## config.mk

```make
export PLATFORM = asap7
export DESIGN_NAME = temperature_accept_controller
export DESIGN_NICKNAME = d
export VERILOG_FILES = /design/src/rtl/temperature_accept_controller.sv
export SDC_FILE = /design/constraint.sdc
export NUM_CORES = 1
export LEC_CHECK = 0
export BUFFER_PORTS_ARGS = -buffer_cell BUFx3_ASAP7_75t_R
export CORE_ASPECT_RATIO = 1.4
export CORE_MARGIN = 1
export CORE_UTILIZATION = 40
export CORNER = BC
export DETAILED_ROUTE_END_ITERATION = 6
export PLACE_DENSITY = 0.59
export SLEW_MARGIN = 20
export SYNTH_ARGS = -nofsm -noshare
export SYNTH_HDL_FRONTEND = slang
export SYNTH_SLANG_ARGS = --single-unit
```

## constraint.sdc

```tcl
# times in ps, capacitances in fF
create_clock -name clk -period 320 [get_ports clk]
set_input_delay 64 -clock clk [delete_from_list [all_inputs] [get_ports clk]]
set_output_delay 64 -clock clk [all_outputs]
set_load 1 [all_outputs]
```

## src/rtl/temperature_accept_controller.sv

```systemverilog
// Temperature sample accept/reject controller: screens each sample against the running history
// average, with a one-deep pending buffer. Optional macro TEMP_ANOMALY_COUNTER_EN enables anomalyCount.
module temperature_accept_controller #(
   parameter int TEMPERATURE_WIDTH     = 16,
   parameter int TEMPERATURES_TO_TRACK = 16,
   parameter int ANOMALY_MARGIN        = 8,
   parameter int SETTLE_CYCLES         = 2,
   parameter int REJECT_LIMIT          = 4
) (
   input  logic                         clk,
   input  logic                         reset,
   input  logic                         temperatureReceived,
   input  logic [TEMPERATURE_WIDTH-1:0] receivedTemperature,
   input  logic [TEMPERATURE_WIDTH-1:0] averageTemperature,
   output logic                         acceptTemperature,
   output logic                         temperatureReady,
   output logic [TEMPERATURE_WIDTH-1:0] temperature,
   output logic                         anomaly,
   output logic                         historyFull,
   output logic                         overrun,
   output logic [7:0]                   anomalyCount
);
   localparam int W      = TEMPERATURE_WIDTH;
   localparam int FILL_W = $clog2(TEMPERATURES_TO_TRACK + 1);
   localparam int REJ_W  = $clog2(REJECT_LIMIT + 1);
   localparam int SET_W  = $clog2(SETTLE_CYCLES + 1);

   typedef enum logic [2:0] {IDLE, CHECK, ACCEPT, SETTLE, REJECT} state_t;

   state_t              stateReg, stateNext;
   logic [W-1:0]        sampleReg, pendingReg, temperatureReg;
   logic                pendingValidReg, overrunReg, readyReg, readyNext;
   logic [FILL_W-1:0]   fillCountReg;
   logic [REJ_W-1:0]    rejectCountReg;
   logic [SET_W-1:0]    settleCountReg;
   logic signed [W:0]   diff;
   logic [W:0]          absDiff;
   logic                withinMargin, startCheck, rejectLimitHit;

   // Widened by one bit so the unsigned difference and its magnitude never truncate
   always_comb begin
      diff    = $signed({1'b0, sampleReg}) - $signed({1'b0, averageTemperature});
      absDiff = diff[W] ? -diff : diff;
   end

   assign withinMargin   = absDiff <= (W+1)'(ANOMALY_MARGIN);
   assign rejectLimitHit = rejectCountReg == REJ_W'(REJECT_LIMIT);
   assign startCheck     = (stateReg == IDLE) && (pendingValidReg || temperatureReceived);
   assign historyFull    = fillCountReg == FILL_W'(TEMPERATURES_TO_TRACK);
   assign temperature    = temperatureReg;
   assign temperatureReady = readyReg;
   assign overrun        = overrunReg;

   always_ff @(posedge clk or posedge reset) begin
      if (reset) stateReg <= IDLE;
      else       stateReg <= stateNext;
   end

   always_comb begin
      stateNext         = stateReg;
      acceptTemperature = 1'b0;
      anomaly           = 1'b0;
      readyNext         = 1'b0;
      case (stateReg)
         IDLE:   if (startCheck) stateNext = CHECK;
         CHECK:  stateNext = (!historyFull || withinMargin || rejectLimitHit) ? ACCEPT : REJECT;
         ACCEPT: begin
            acceptTemperature = 1'b1;
            stateNext         = SETTLE;
         end
         SETTLE: if (settleCountReg == SET_W'(SETTLE_CYCLES - 1)) begin
            stateNext = IDLE;
            readyNext = 1'b1;
         end
         REJECT: begin
            anomaly   = 1'b1;
            stateNext = IDLE;
         end
         default: stateNext = IDLE;
      endcase
   end

   // Sample capture: pending sample has priority in IDLE; a new pulse then refills the buffer
   always_ff @(posedge clk or posedge reset) begin
      if (reset) begin
         sampleReg       <= '0;
         pendingReg      <= '0;
         pendingValidReg <= 1'b0;
         overrunReg      <= 1'b0;
      end else if (stateReg == IDLE && pendingValidReg) begin
         sampleReg       <= pendingReg;
         pendingValidReg <= temperatureReceived;
         if (temperatureReceived) pendingReg <= receivedTemperature;
      end else if (stateReg == IDLE && temperatureReceived) begin
         sampleReg <= receivedTemperature;
      end else if (temperatureReceived) begin
         if (pendingValidReg) begin
            overrunReg <= 1'b1;
         end else begin
            pendingReg      <= receivedTemperature;
            pendingValidReg <= 1'b1;
         end
      end
   end

   always_ff @(posedge clk or posedge reset) begin
      if (reset) begin
         temperatureReg <= '0;
         fillCountReg   <= '0;
         rejectCountReg <= '0;
         settleCountReg <= '0;
         readyReg       <= 1'b0;
      end else begin
         readyReg <= readyNext;
         case (stateReg)
            ACCEPT: begin
               temperatureReg <= sampleReg;
               rejectCountReg <= '0;
               settleCountReg <= '0;
               if (!historyFull) fillCountReg <= fillCountReg + 1'b1;
            end
            SETTLE: settleCountReg <= settleCountReg + 1'b1;
            REJECT: if (!rejectLimitHit) rejectCountReg <= rejectCountReg + 1'b1;
            default: ;
         endcase
      end
   end

`ifdef TEMP_ANOMALY_COUNTER_EN
   logic [7:0] anomalyCountReg;
   always_ff @(posedge clk or posedge reset) begin
      if (reset)                                          anomalyCountReg <= '0;
      else if (stateReg == REJECT && anomalyCountReg != 8'hFF) anomalyCountReg <= anomalyCountReg + 8'd1;
   end
   assign anomalyCount = anomalyCountReg;
`else
   assign anomalyCount = 8'd0;
`endif

endmodule

```

Word-level counts from Yosys, hierarchy flattened

Cells that the tools add are included.
W data, S select, Z words.

Flip-flop bits (word level): 64
Output and inout bits: 29
Word-level logic and storage cells: 73

Add/sub/neg operators: 5
Magnitude comparators: 1
Eq/ne operators: 13
Mux-type cells: 22
Bitwise logic cells: 3
Reductions and logical operators: 19

Operator list:

| cell                  | count |
|---|---|
| $mux W16              | 7 |
| $le A17 B4 Y1 const B | 1 |
| $mux W17              | 1 |
| $neg A17 Y17          | 1 |
| $sub A16 B16 Y17      | 1 |
| $mux W3               | 4 |
| $pmux W3 S4           | 1 |
| $ne A2 B2 Y1 const B  | 5 |
| $reduce_bool A2 Y1    | 5 |
| $reduce_and A2 Y1     | 4 |
| $reduce_and A4 Y1     | 2 |
| $mux W1               | 7 |
| $eq A3 B2 Y1 const B  | 2 |
| $eq A3 B3 Y1 const B  | 2 |
| $pmux W3 S2           | 1 |
| $add A5 B1 Y5 const B | 1 |
| $eq A5 B5 Y1 const B  | 1 |
| $pmux W2 S2           | 1 |
| $add A3 B1 Y3 const B | 1 |
| $eq A3 B1 Y1 const B  | 1 |
| $logic_and A1 B1 Y1   | 3 |
| $logic_not A3 Y1      | 1 |
| $logic_or A1 B1 Y1    | 3 |
| $not A1 Y1            | 3 |
| other kinds (4)       | 4 |

Longest topological paths before layout

Gate-level depths: netlist of the first run.

Depth in word-level cells: 8
Gate-level depth with buffers: 12
Mapped depth without buffers: 10

Worst setup path after synthesis of the first run

OpenSTA, ideal clock, no wires.

Kind: input port to flip-flop
From: input averageTemperature[8]
To: register stateReg[1]
Setup time: 14.6 ps
Arrival time: 322.0 ps
Data required time: 305.4 ps
Setup slack: -16.6 ps
Stages on the path: 12
Cells stage by stage: BUFx2 -> XOR2x2 -> AND4x1 -> OA211x2 -> NOR3x1 -> OA21x2 -> BUFx3 -> OA31x2 -> XNOR2x2 -> AND5x1 -> AND4x1 -> AO21x2

Cells in the longest elaborated chain, start to end: 8

RTL lines:

| element                            | line | source |
|---|---|---|
| from (decl)                        | 14   | `input logic [TEMPERATURE_WIDTH-1:0] averageTemperature,` |
| $sub A16 B16 Y17 *                 | 42   | `diff = $signed({1'b0, sampleReg}) - $signed({1'b0, averageTemperature});` |
| $neg A17 Y17                       | 43   | `absDiff = diff[W] ? -diff : diff;` |
| $mux W17 *                         | 43   |  |
| $le A17 B4 Y1 *                    | 46   | `assign withinMargin = absDiff <= (W+1)'(ANOMALY_MARGIN);` |
| $logic_or A1 B1 Y1 * (2 in series) | 66   | `CHECK: stateNext = (!historyFull \|\| withinMargin \|\| rejectLimitHit) ? ACCEPT : REJECT;` |
| $mux W3 *                          | 66   |  |
| $pmux W3 S4 *                      | 64   | `case (stateReg)` |
| to (signal assigned)               | 56   | `else stateReg <= stateNext;` |
| to (decl)                          | 30   | `state_t stateReg, stateNext;` |

Every way passes the cells marked *; elsewhere a longest branch is shown, timed or not.
A chain may end at the register's enable or synchronous reset.

Worst setup path after layout of the first run

From: register sampleReg[5]
To: register stateReg[1]

Cells in the longest elaborated chain, start to end: 8

RTL lines:

| element                            | line | source |
|---|---|---|
| from (decl)                        | 31   | `logic [W-1:0] sampleReg, pendingReg, temperatureReg;` |
| from (signal assigned)             | 91   | `sampleReg <= pendingReg;` |
| from (signal assigned)             | 95   | `sampleReg <= receivedTemperature;` |
| $sub A16 B16 Y17 *                 | 42   |  |
| $neg A17 Y17                       | 43   |  |
| $mux W17 *                         | 43   |  |
| $le A17 B4 Y1 *                    | 46   |  |
| $logic_or A1 B1 Y1 * (2 in series) | 66   |  |
| $mux W3 *                          | 66   |  |
| $pmux W3 S4 *                      | 64   |  |

Marks and branches as above.

==> results of run 1 <==
[sequential cells by signal, summed over array words and instances, names as in the netlist]
name / cells
fillCountReg: 5
overrun: 1
pendingReg: 16
pendingValidReg: 1
rejectCountReg: 3
sampleReg: 16
settleCountReg: 2
stateReg: 3
temperature: 16
temperatureReady: 1
[cells by family after synthesis]
logic type,count (synthesis)
other,2
AO/OA/AOI/OAI,147
buffers and inverters,87
AND/OR/NAND/NOR,129
XOR/XNOR,41
adder cells (fa/ha/maj),7
flip-flops,64
[report_power, final]
part | internal (mW) | leakage (nW) | switching (mW) | total, mW
logic | 0.931 | 37.0 | 0.762 | 1.69
clock network | 0.139 | 1.52 | 0.106 | 0.246
registers | 0.505 | 7.72 | 0.106 | 0.611
total | 1.58 | 46.3 | 0.974 | 2.55
[synth_stat cells, drive strengths merged, types with 4 or more instances]
cell       instances
OAI21              5
OR2               10
NOR2              15
AND4               9
OA21              41
BUF               32
OR4                7
OR3                8
AO22              10
AOI22              9
OA22               4
DFFASRHQN         64
AO21              33
INV               55
NAND2             38
OR5                6
AND3              13
XOR2              18
MAJ                7
AND2              19
OA31               4
OA211              9
XNOR2             23
AOI211             9
OAI22             15
[path summary, 6_finish.rpt]
path	startpoint	to	slack (ps)	cells after the start
min in group asynchronous	reset	overrun	36	2
setup / recovery	sampleReg[5]	stateReg[1]	-8	10
hold reg to reg	overrun	overrun	38	1
setup reg to reg	sampleReg[5]	stateReg[1]	-8	10
hold / removal	receivedTemperature[0]	pendingReg[0]	31	2
max in group asynchronous	reset	temperature[2]	218	3
[metal layers]
layer | vias up | wire (um) | global-route usage [%]
M3 | 206 | 743 | 16.81
M5 | 0 | 56 | 2.645
M4 | 55 | 78 | 1.672
M2 | 2715 | 501 | 16.09
M6 | 0 | 0 | 0
M1 | 1937 | - | -
M7 | - | 0 | 0
[stage by stage]
step           std cells  worst slack [ps]
5_1_grt              774            -16.61
4_1_cts              773            -8.081
3_3_place_gp         757            -33.58
3_5_place_dp         757            -37.90
6_report             774            -7.515
2_1_floorplan        547            -13.57
[critical path, cell delays in order, from the launching register on]
cell         delay, ps
DFFASRHQNx1         54
XOR2x2              30
OA211x2             31
AOI211x1            18
XNOR2x2             32
OR4x2               40
OA31x2              21
XNOR2x2             20
AND5x1              25
AND4x1              26
AO21x2              17
[timing repair]
| action | CTS | global route |
|---|---|---|
| setup buffers | 1 | 1 |
| hold buffers | 0 | 0 |
| setup endpoints to repair | 2 | 2 |
| hold endpoints to repair | 0 | 0 |
| pin swaps | 8 | 3 |
[cell type report]
cell class              instances  area (um^2)
tie cells                      72        3.149
well taps                     112        3.266
fillers                       883        80.00
multi-input cells             324        37.44
flip-flops and latches         64        24.26
repair buffers                132        11.72
clock inverters                 1      0.08748
clock buffers                  14        1.764
inverters                      55        2.420
==> results by stage, run 1 <==
Outcome:
- The flow ran to the end, but the final reports show violations.
- The checks that failed: setup timing.

Placement:
- The total of buffers placed on input and output ports is 55.
- After detailed placement, the total cell area comes to between 80 and 90 um^2.
- Once detailed placement completed, the half-perimeter wirelength came to approximately 1100 um.
- The global placer's final weighted congestion is 0.5147.

CTS:
- The H-tree level count is 3.
- After clock tree synthesis, the clock-pin slew on the worst setup and hold paths is between 15 and 20 ps.
- The post-cts resize count is 0.
- The clock drives 64 sinks.
- The clock tree from TritonCTS is done.
- The clock tree root driver cell is BUFx4.
- The number of buffers inserted during clock tree synthesis is 9.
- The number of buffers on the longest clock path is 2.
- The clock reaches the later pin of the worst-skew pair after about 46 ps.

Logic synthesis:
- The total standard cell area after synthesis is about 67 um^2.
- In the synthesized netlist the dominant register cell turns out to be DFFASRHQNx1.
- By area, the combinational part of the netlist is dominated by compound AO/OA/AOI/OAI gates.
- The number of instances in the synthesized netlist is 477.
- A synthesized cell averages around 0.14 um^2.
- Yosys attributes the largest share of cell area to DFFASRHQNx1 (36%), OA21x2 (6.3%), XNOR2x2 (5.5%).
- Summing the areas of all xor and xnor instances in the mapped netlist gives 9.864% of the synthesized area.
- The synthesized netlist contains 39 unique library cells.
- The warning count from the yosys run is 1.
- Of the synthesized area, sequential elements account for 36.40%.
- After synthesis the netlist holds a flip-flop and latch count of 64.
- The post-synthesis adder-cell area fraction is 1.378%.
- Summing the areas of all compound-gate instances in the mapped netlist gives 26.79% of the synthesized area.
- The biggest area contributor in the post-synthesis netlist is DFFASRHQNx1.
- The proportion of netlist area held by the largest area contributor is 36.40%.
- The synthesized netlist devotes 17.94% of its cell area to simple gates.
- After synthesis, the share of flip-flops with an asynchronous set or reset is 100.0%.

Power:
- The cell area power density is 30310 nW/um^2.
- The leakage power summed over all cells is about 46 nW.
- The worst supply voltage drop on vdd is slightly below 10 mV.
- The total power is between 2 and 3 mW.

Global routing:
- The total overflow left after global routing is 0.
- The number of global-route vias before repair is 4791.
- The pin count of the biggest net entering global routing is 34.
- The all-layer global routing usage is 7.678%.
- The wire length of the first global-routing pass is 2230 um.

Die:
- Once the floorplan was initialized, standard cells occupied 40.62% of the core.
- The die outline height is between 15 and 20 um.
- The count of standard-cell rows is 56.
- The die footprint is 223.0 um^2.
- The placeable core area is 164.1 um^2.
- The number of top-level pins is 64.
- The die is between 10 and 15 um wide.

Critical path:
- In this run the worst path has a maximum fanout of 6.
- The worst path arrival time is about 360 ps.
- The worst setup path is captured at a flip-flop.
- The endpoint required time on the critical path is 354 ps.
- The critical path in this run is classified as reg -> reg.
- STA classifies the critical path startpoint as a flip-flop.

Timing:
- The remaining max-slew budget at the tightest pin is 63.57%.
- The final hold violation count is 0.
- The part of the cycle the worst path needs is 102.3%.
- Setup repair after global routing could not meet its margin everywhere.
- Subtracting the final worst setup slack from the clock period gives 327.5 ps.
- The setup total negative slack is -14.23 ps.
- The final-report setup violation count is 2.
- The worst hold-check slack is 31.15 ps.
- The final setup skew is 3.048 ps.
- The number of pins exceeding their max-slew limit in the final report is 0.
- Based on the critical path, the design can be clocked at up to 3053 MHz.
- Across all setup checks in the final design, the least slack found is -7.515 ps.
- For the pin with the worst max-slew slack, the measured transition is 116.6 ps.

Hold path:
- The worst hold-check path type is in -> reg.

Layout:
- In the layout the commonest cells are BUFx3 (129), DFFASRHQNx1 (64), TIEHIx1 (64).
- Once layout is done, the placed cells without fillers occupy 84.11 um^2.
- For this run, the share of the core covered by cells in the final layout is 51.25%.
- The fraction of final layout cells with drive strength greater than 1 is between 40% and 50%.
- At the end of the flow, the number of nets in the layout was 693.
- 0 antenna diodes ended up in the layout.
- The area growth from synthesis to layout is 26.18%.
- The commonest non-fill, non-tap cell in the layout is BUFx3.

Route:
- The post-detailed-route wirelength per cell is 1.783 um.
- The routed via count divided by cell count is 6.348.
- The remaining design rule violation count is 0.
- For this block, the via count after detailed routing is 4913.
- The violation count after the first detailed-routing iteration is 96.
- The number of nets with antenna violations after detailed routing is 0.
- For this block, the routed nets add up to 1380 um of wire.
- The first-pass iteration count of the detailed router is 3.

Run:
- The tool flagged a number of max-cap violations equal to 0.
(Power assumes the default switching activity.)
==> run 2: changes to the inputs <==
--- a/config.mk
+++ b/config.mk
@@ -11,7 +11,7 @@
 export CORE_UTILIZATION = 40
 export CORNER = BC
 export DETAILED_ROUTE_END_ITERATION = 6
-export PLACE_DENSITY = 0.59
+export PLACE_DENSITY = 0.57
 export SLEW_MARGIN = 20
 export SYNTH_ARGS = -nofsm -noshare
 export SYNTH_HDL_FRONTEND = slang
==> constraint.sdc (replaced) <==
# times in ps, capacitances in fF
create_clock -name clk -period 340 [get_ports clk]
set_input_delay 68 -clock clk [delete_from_list [all_inputs] [get_ports clk]]
set_output_delay 68 -clock clk [all_outputs]
set_load 1 [all_outputs]
==> results by stage, run 2 (same netlist as run 1, synthesis figures left out) <==
Route:
- The violation count after the first detailed-routing iteration is 59 (-39%).
- The number of nets with antenna violations after detailed routing is 0 (unchanged).
- The first-pass iteration count of the detailed router is 4 (+1).
- The highest routed metal layer is M5.
- The M3 wirelength from detailed routing is 755 um (+1.6%).
- The M2 wire length came to 490 um (-2.2%).
- The M4 wire length is 90 um (+15%).
- The remaining design rule violation count is 0 (unchanged).
- The total via count after detailed routing is 4805 (-2.2%).
- The routed via count divided by cell count is 6.407 (+0.93%).
- The post-detailed-route wirelength per cell came to 1.853 um (+3.9%).
- The total detailed-routing wirelength is 1390 um (+0.72%).

Timing:
- The final hold violation count is 0 (unchanged).
- Setup repair after global routing left no endpoint under its margin.
- The post-layout minimum cycle time is 330.2 ps (+2.723 ps).
- The number of pins exceeding their max-slew limit in the final report is 0 (unchanged).
- The pin slew with the least headroom to its limit is 159.3 ps (+42.71 ps).
- The final-report setup violation count is 0 (-2).
- The final setup skew is 2.845 ps (-0.2034 ps).
- The remaining max-slew budget at the tightest pin is 50.23% (-13 points).
- The worst hold-check slack is 30.52 ps (-0.6224 ps).
- The setup total negative slack is 0 ps (+14.23 ps).
- The least setup slack across all paths after layout is 9.762 ps (+17.28 ps).
- The part of the cycle the worst path needs was 97.13% (-5.2 points).
- The maximum clock frequency is 3028 MHz (-0.82%).

Critical path:
- The endpoint required time on the critical path is 373 ps (+18 ps).
- The cell count of the worst reg-to-reg path is 11 (+1).
- The worst path arrival time is 363 ps (about the same).
- The endpoint type of the worst setup path is a flip-flop.
- The slack of the worst reg-to-reg path is 10 ps (+17 ps).
- In this run the critical register-to-register path is captured at stateReg[1].
- STA classifies the critical path startpoint as a flip-flop.
- The maximum cell stage delay along the critical path was 50 ps (-4 ps).
- The family of cells with the greatest summed delay on the critical path is simple AND/OR/NAND/NOR gates.
- The worst flop-to-flop path startpoint is sampleReg[1].
- The highest fanout seen on the critical path came to 6 (unchanged).
- The cell with the biggest individual delay on the critical path is DFFASRHQNx1.
- The signal on the critical path passes through BUFx3, AO22x1, AO221x1, AND3x1, OR3x1, OR4x2, OA31x2, XNOR2x2, AND5x1, AND4x1, AO21x2.
- The class of the most critical setup path is reg -> reg.
- The count of buffering cells on the critical path with inverters included is 1 (+1).

CTS:
- The clock tree root driver cell is BUFx4.
- The H-tree level count was 3 (unchanged).
- The number of buffers inserted during clock tree synthesis is 9 (unchanged).
- TritonCTS built the clock tree.
- The post-CTS clock slew at the launch and capture registers of the worst setup and hold paths is 15 ps (about the same).
- The total clock sinks is 64 (unchanged).
- The insertion delay of the later-clocked pin in the worst-skew pair is 46 ps (about the same).
- The number of hold buffers added after CTS was 0 (unchanged).
- The number of buffers on the longest clock path is 2 (unchanged).
- The post-cts resize count came to 0 (unchanged).
- The number of setup buffers added after CTS is 0 (-1).

Hold path:
- The worst hold-check path type is in -> async.

Placement:
- The worst slack after detailed placement is -20.34 ps (+17.56 ps).
- The global placer's final weighted congestion is 0.5488 (+6.6%).
- The post-detailed-placement cell area is 80.04 um^2 (-2.5%).
- The total of buffers placed on input and output ports came to 55 (unchanged).
- The HPWL after detailed placement is 1117 um (-0.78%).

Die:
- The starting density of the core came to 40.62% (unchanged).
- The placeable core area is 164.1 um^2 (unchanged).
- The count of standard-cell rows is 56 (unchanged).
- The floorplan die width is 12.91 um (unchanged).
- The die outline height is 17.27 um (unchanged).
- The number of top-level pins is 64 (unchanged).
- The die footprint is 223.0 um^2 (unchanged).

Global routing:
- The pin count of the biggest net entering global routing is 50 (+47%).
- The all-layer global routing usage is 7.725% (+0.047 points).
- The number of global-route vias before repair is 4645 (-3.0%).
- The wire length of the first global-routing pass is 2218 um (-0.54%).
- The aggregate global routing overflow was 0 (unchanged).

Run:
- The max-capacitance violation count is 0 (unchanged).

Layout:
- Compared with the post-synthesis result, the final layout area differs by 22.70%.
- The fraction of final layout cells with drive strength greater than 1 is 41.38% (-2.1 points).
- The number of antenna cells inserted is 0 (unchanged).
- The finished layout cell area came to 81.79 um^2 (-2.8%).
- The library cells used most frequently in the layout, excluding fill and tap cells, are BUFx3 (109), DFFASRHQNx1 (64), TIEHIx1 (64).
- The number of nets in the layout came to 671 (-3.2%).
- The commonest non-fill, non-tap cell in the layout is BUFx3.

Power:
- The leakage power summed over all cells is 44.14 nW (-4.6%).
- The total power came to 2.309 mW (-9.4%).
- The cell area power density is 28230 nW/um^2 (-6.9%).
- The worst supply voltage drop on vdd is 10.74 mV (+11%).

Outcome:
- The run finished with clean final reports.
## run 2: cell types whose count changed in the layout (fill, tap and decap cells not counted), sizes merged
| cell | change |
|---|---|
| BUF | -23 |
| INV | -1 |
## run 2: how the worst max path moves through the flow
stage                     slack, ps  cells past startpoint     endpoint                  start
after floorplan                   1                     10  stateReg[1]  averageTemperature[2]
after global placement          -17                     11  stateReg[1]  averageTemperature[1]
after detailed placement        -20                     11  stateReg[1]  averageTemperature[1]
after CTS                         1                     10  stateReg[1]           sampleReg[1]
after global routing            0.4                     10  stateReg[1]           sampleReg[5]
final                            10                     11  stateReg[1]           sampleReg[1]
## run 2: layout make-up
type / instances / area [um^2]
fill: 860 / 82.32
multi-input combinational: 324 / 37.44
sequential: 64 / 24.26
timing repair buffer: 110 / 9.681
tap: 112 / 3.266
tie: 72 / 3.149
inverter: 55 / 2.420
clock buffer: 13 / 1.575
## run 2: metal layers
layer | up-vias | global-route usage, %
M1 | 1891 | -
M2 | 2647 | 15.72
M3 | 208 | 17.15
M4 | 59 | 1.924
M5 | 0 | 2.591
M6 | 0 | 0
M7 | - | 0
## run 2: worst reg2reg max path, stage delays in order, from the launching register on
cell and delay, ps:
DFFASRHQNx1 50, BUFx3 20, AO22x1 22, AO221x1 27, AND3x1 17, OR3x1 30
OR4x2 43, OA31x2 21, XNOR2x2 21, AND5x1 26, AND4x1 25, AO21x2 16
## run 2: where the power goes
| part | leakage (nW) | switching [mW] | internal, mW |
|---|---|---|---|
| Sequential | 7.72 | 0.107 | 0.475 |
| Clock | 1.26 | 0.0954 | 0.113 |
| Combinational | 35.2 | 0.698 | 0.821 |
| Total | 44.1 | 0.900 | 1.41 |
## run 2: through the flow
step                util, %  std cells
floorplan                 -        547
global placement      48.77        735
detailed placement    48.77        735
CTS                   49.73        748
global route          49.84        750
finish                49.84        750
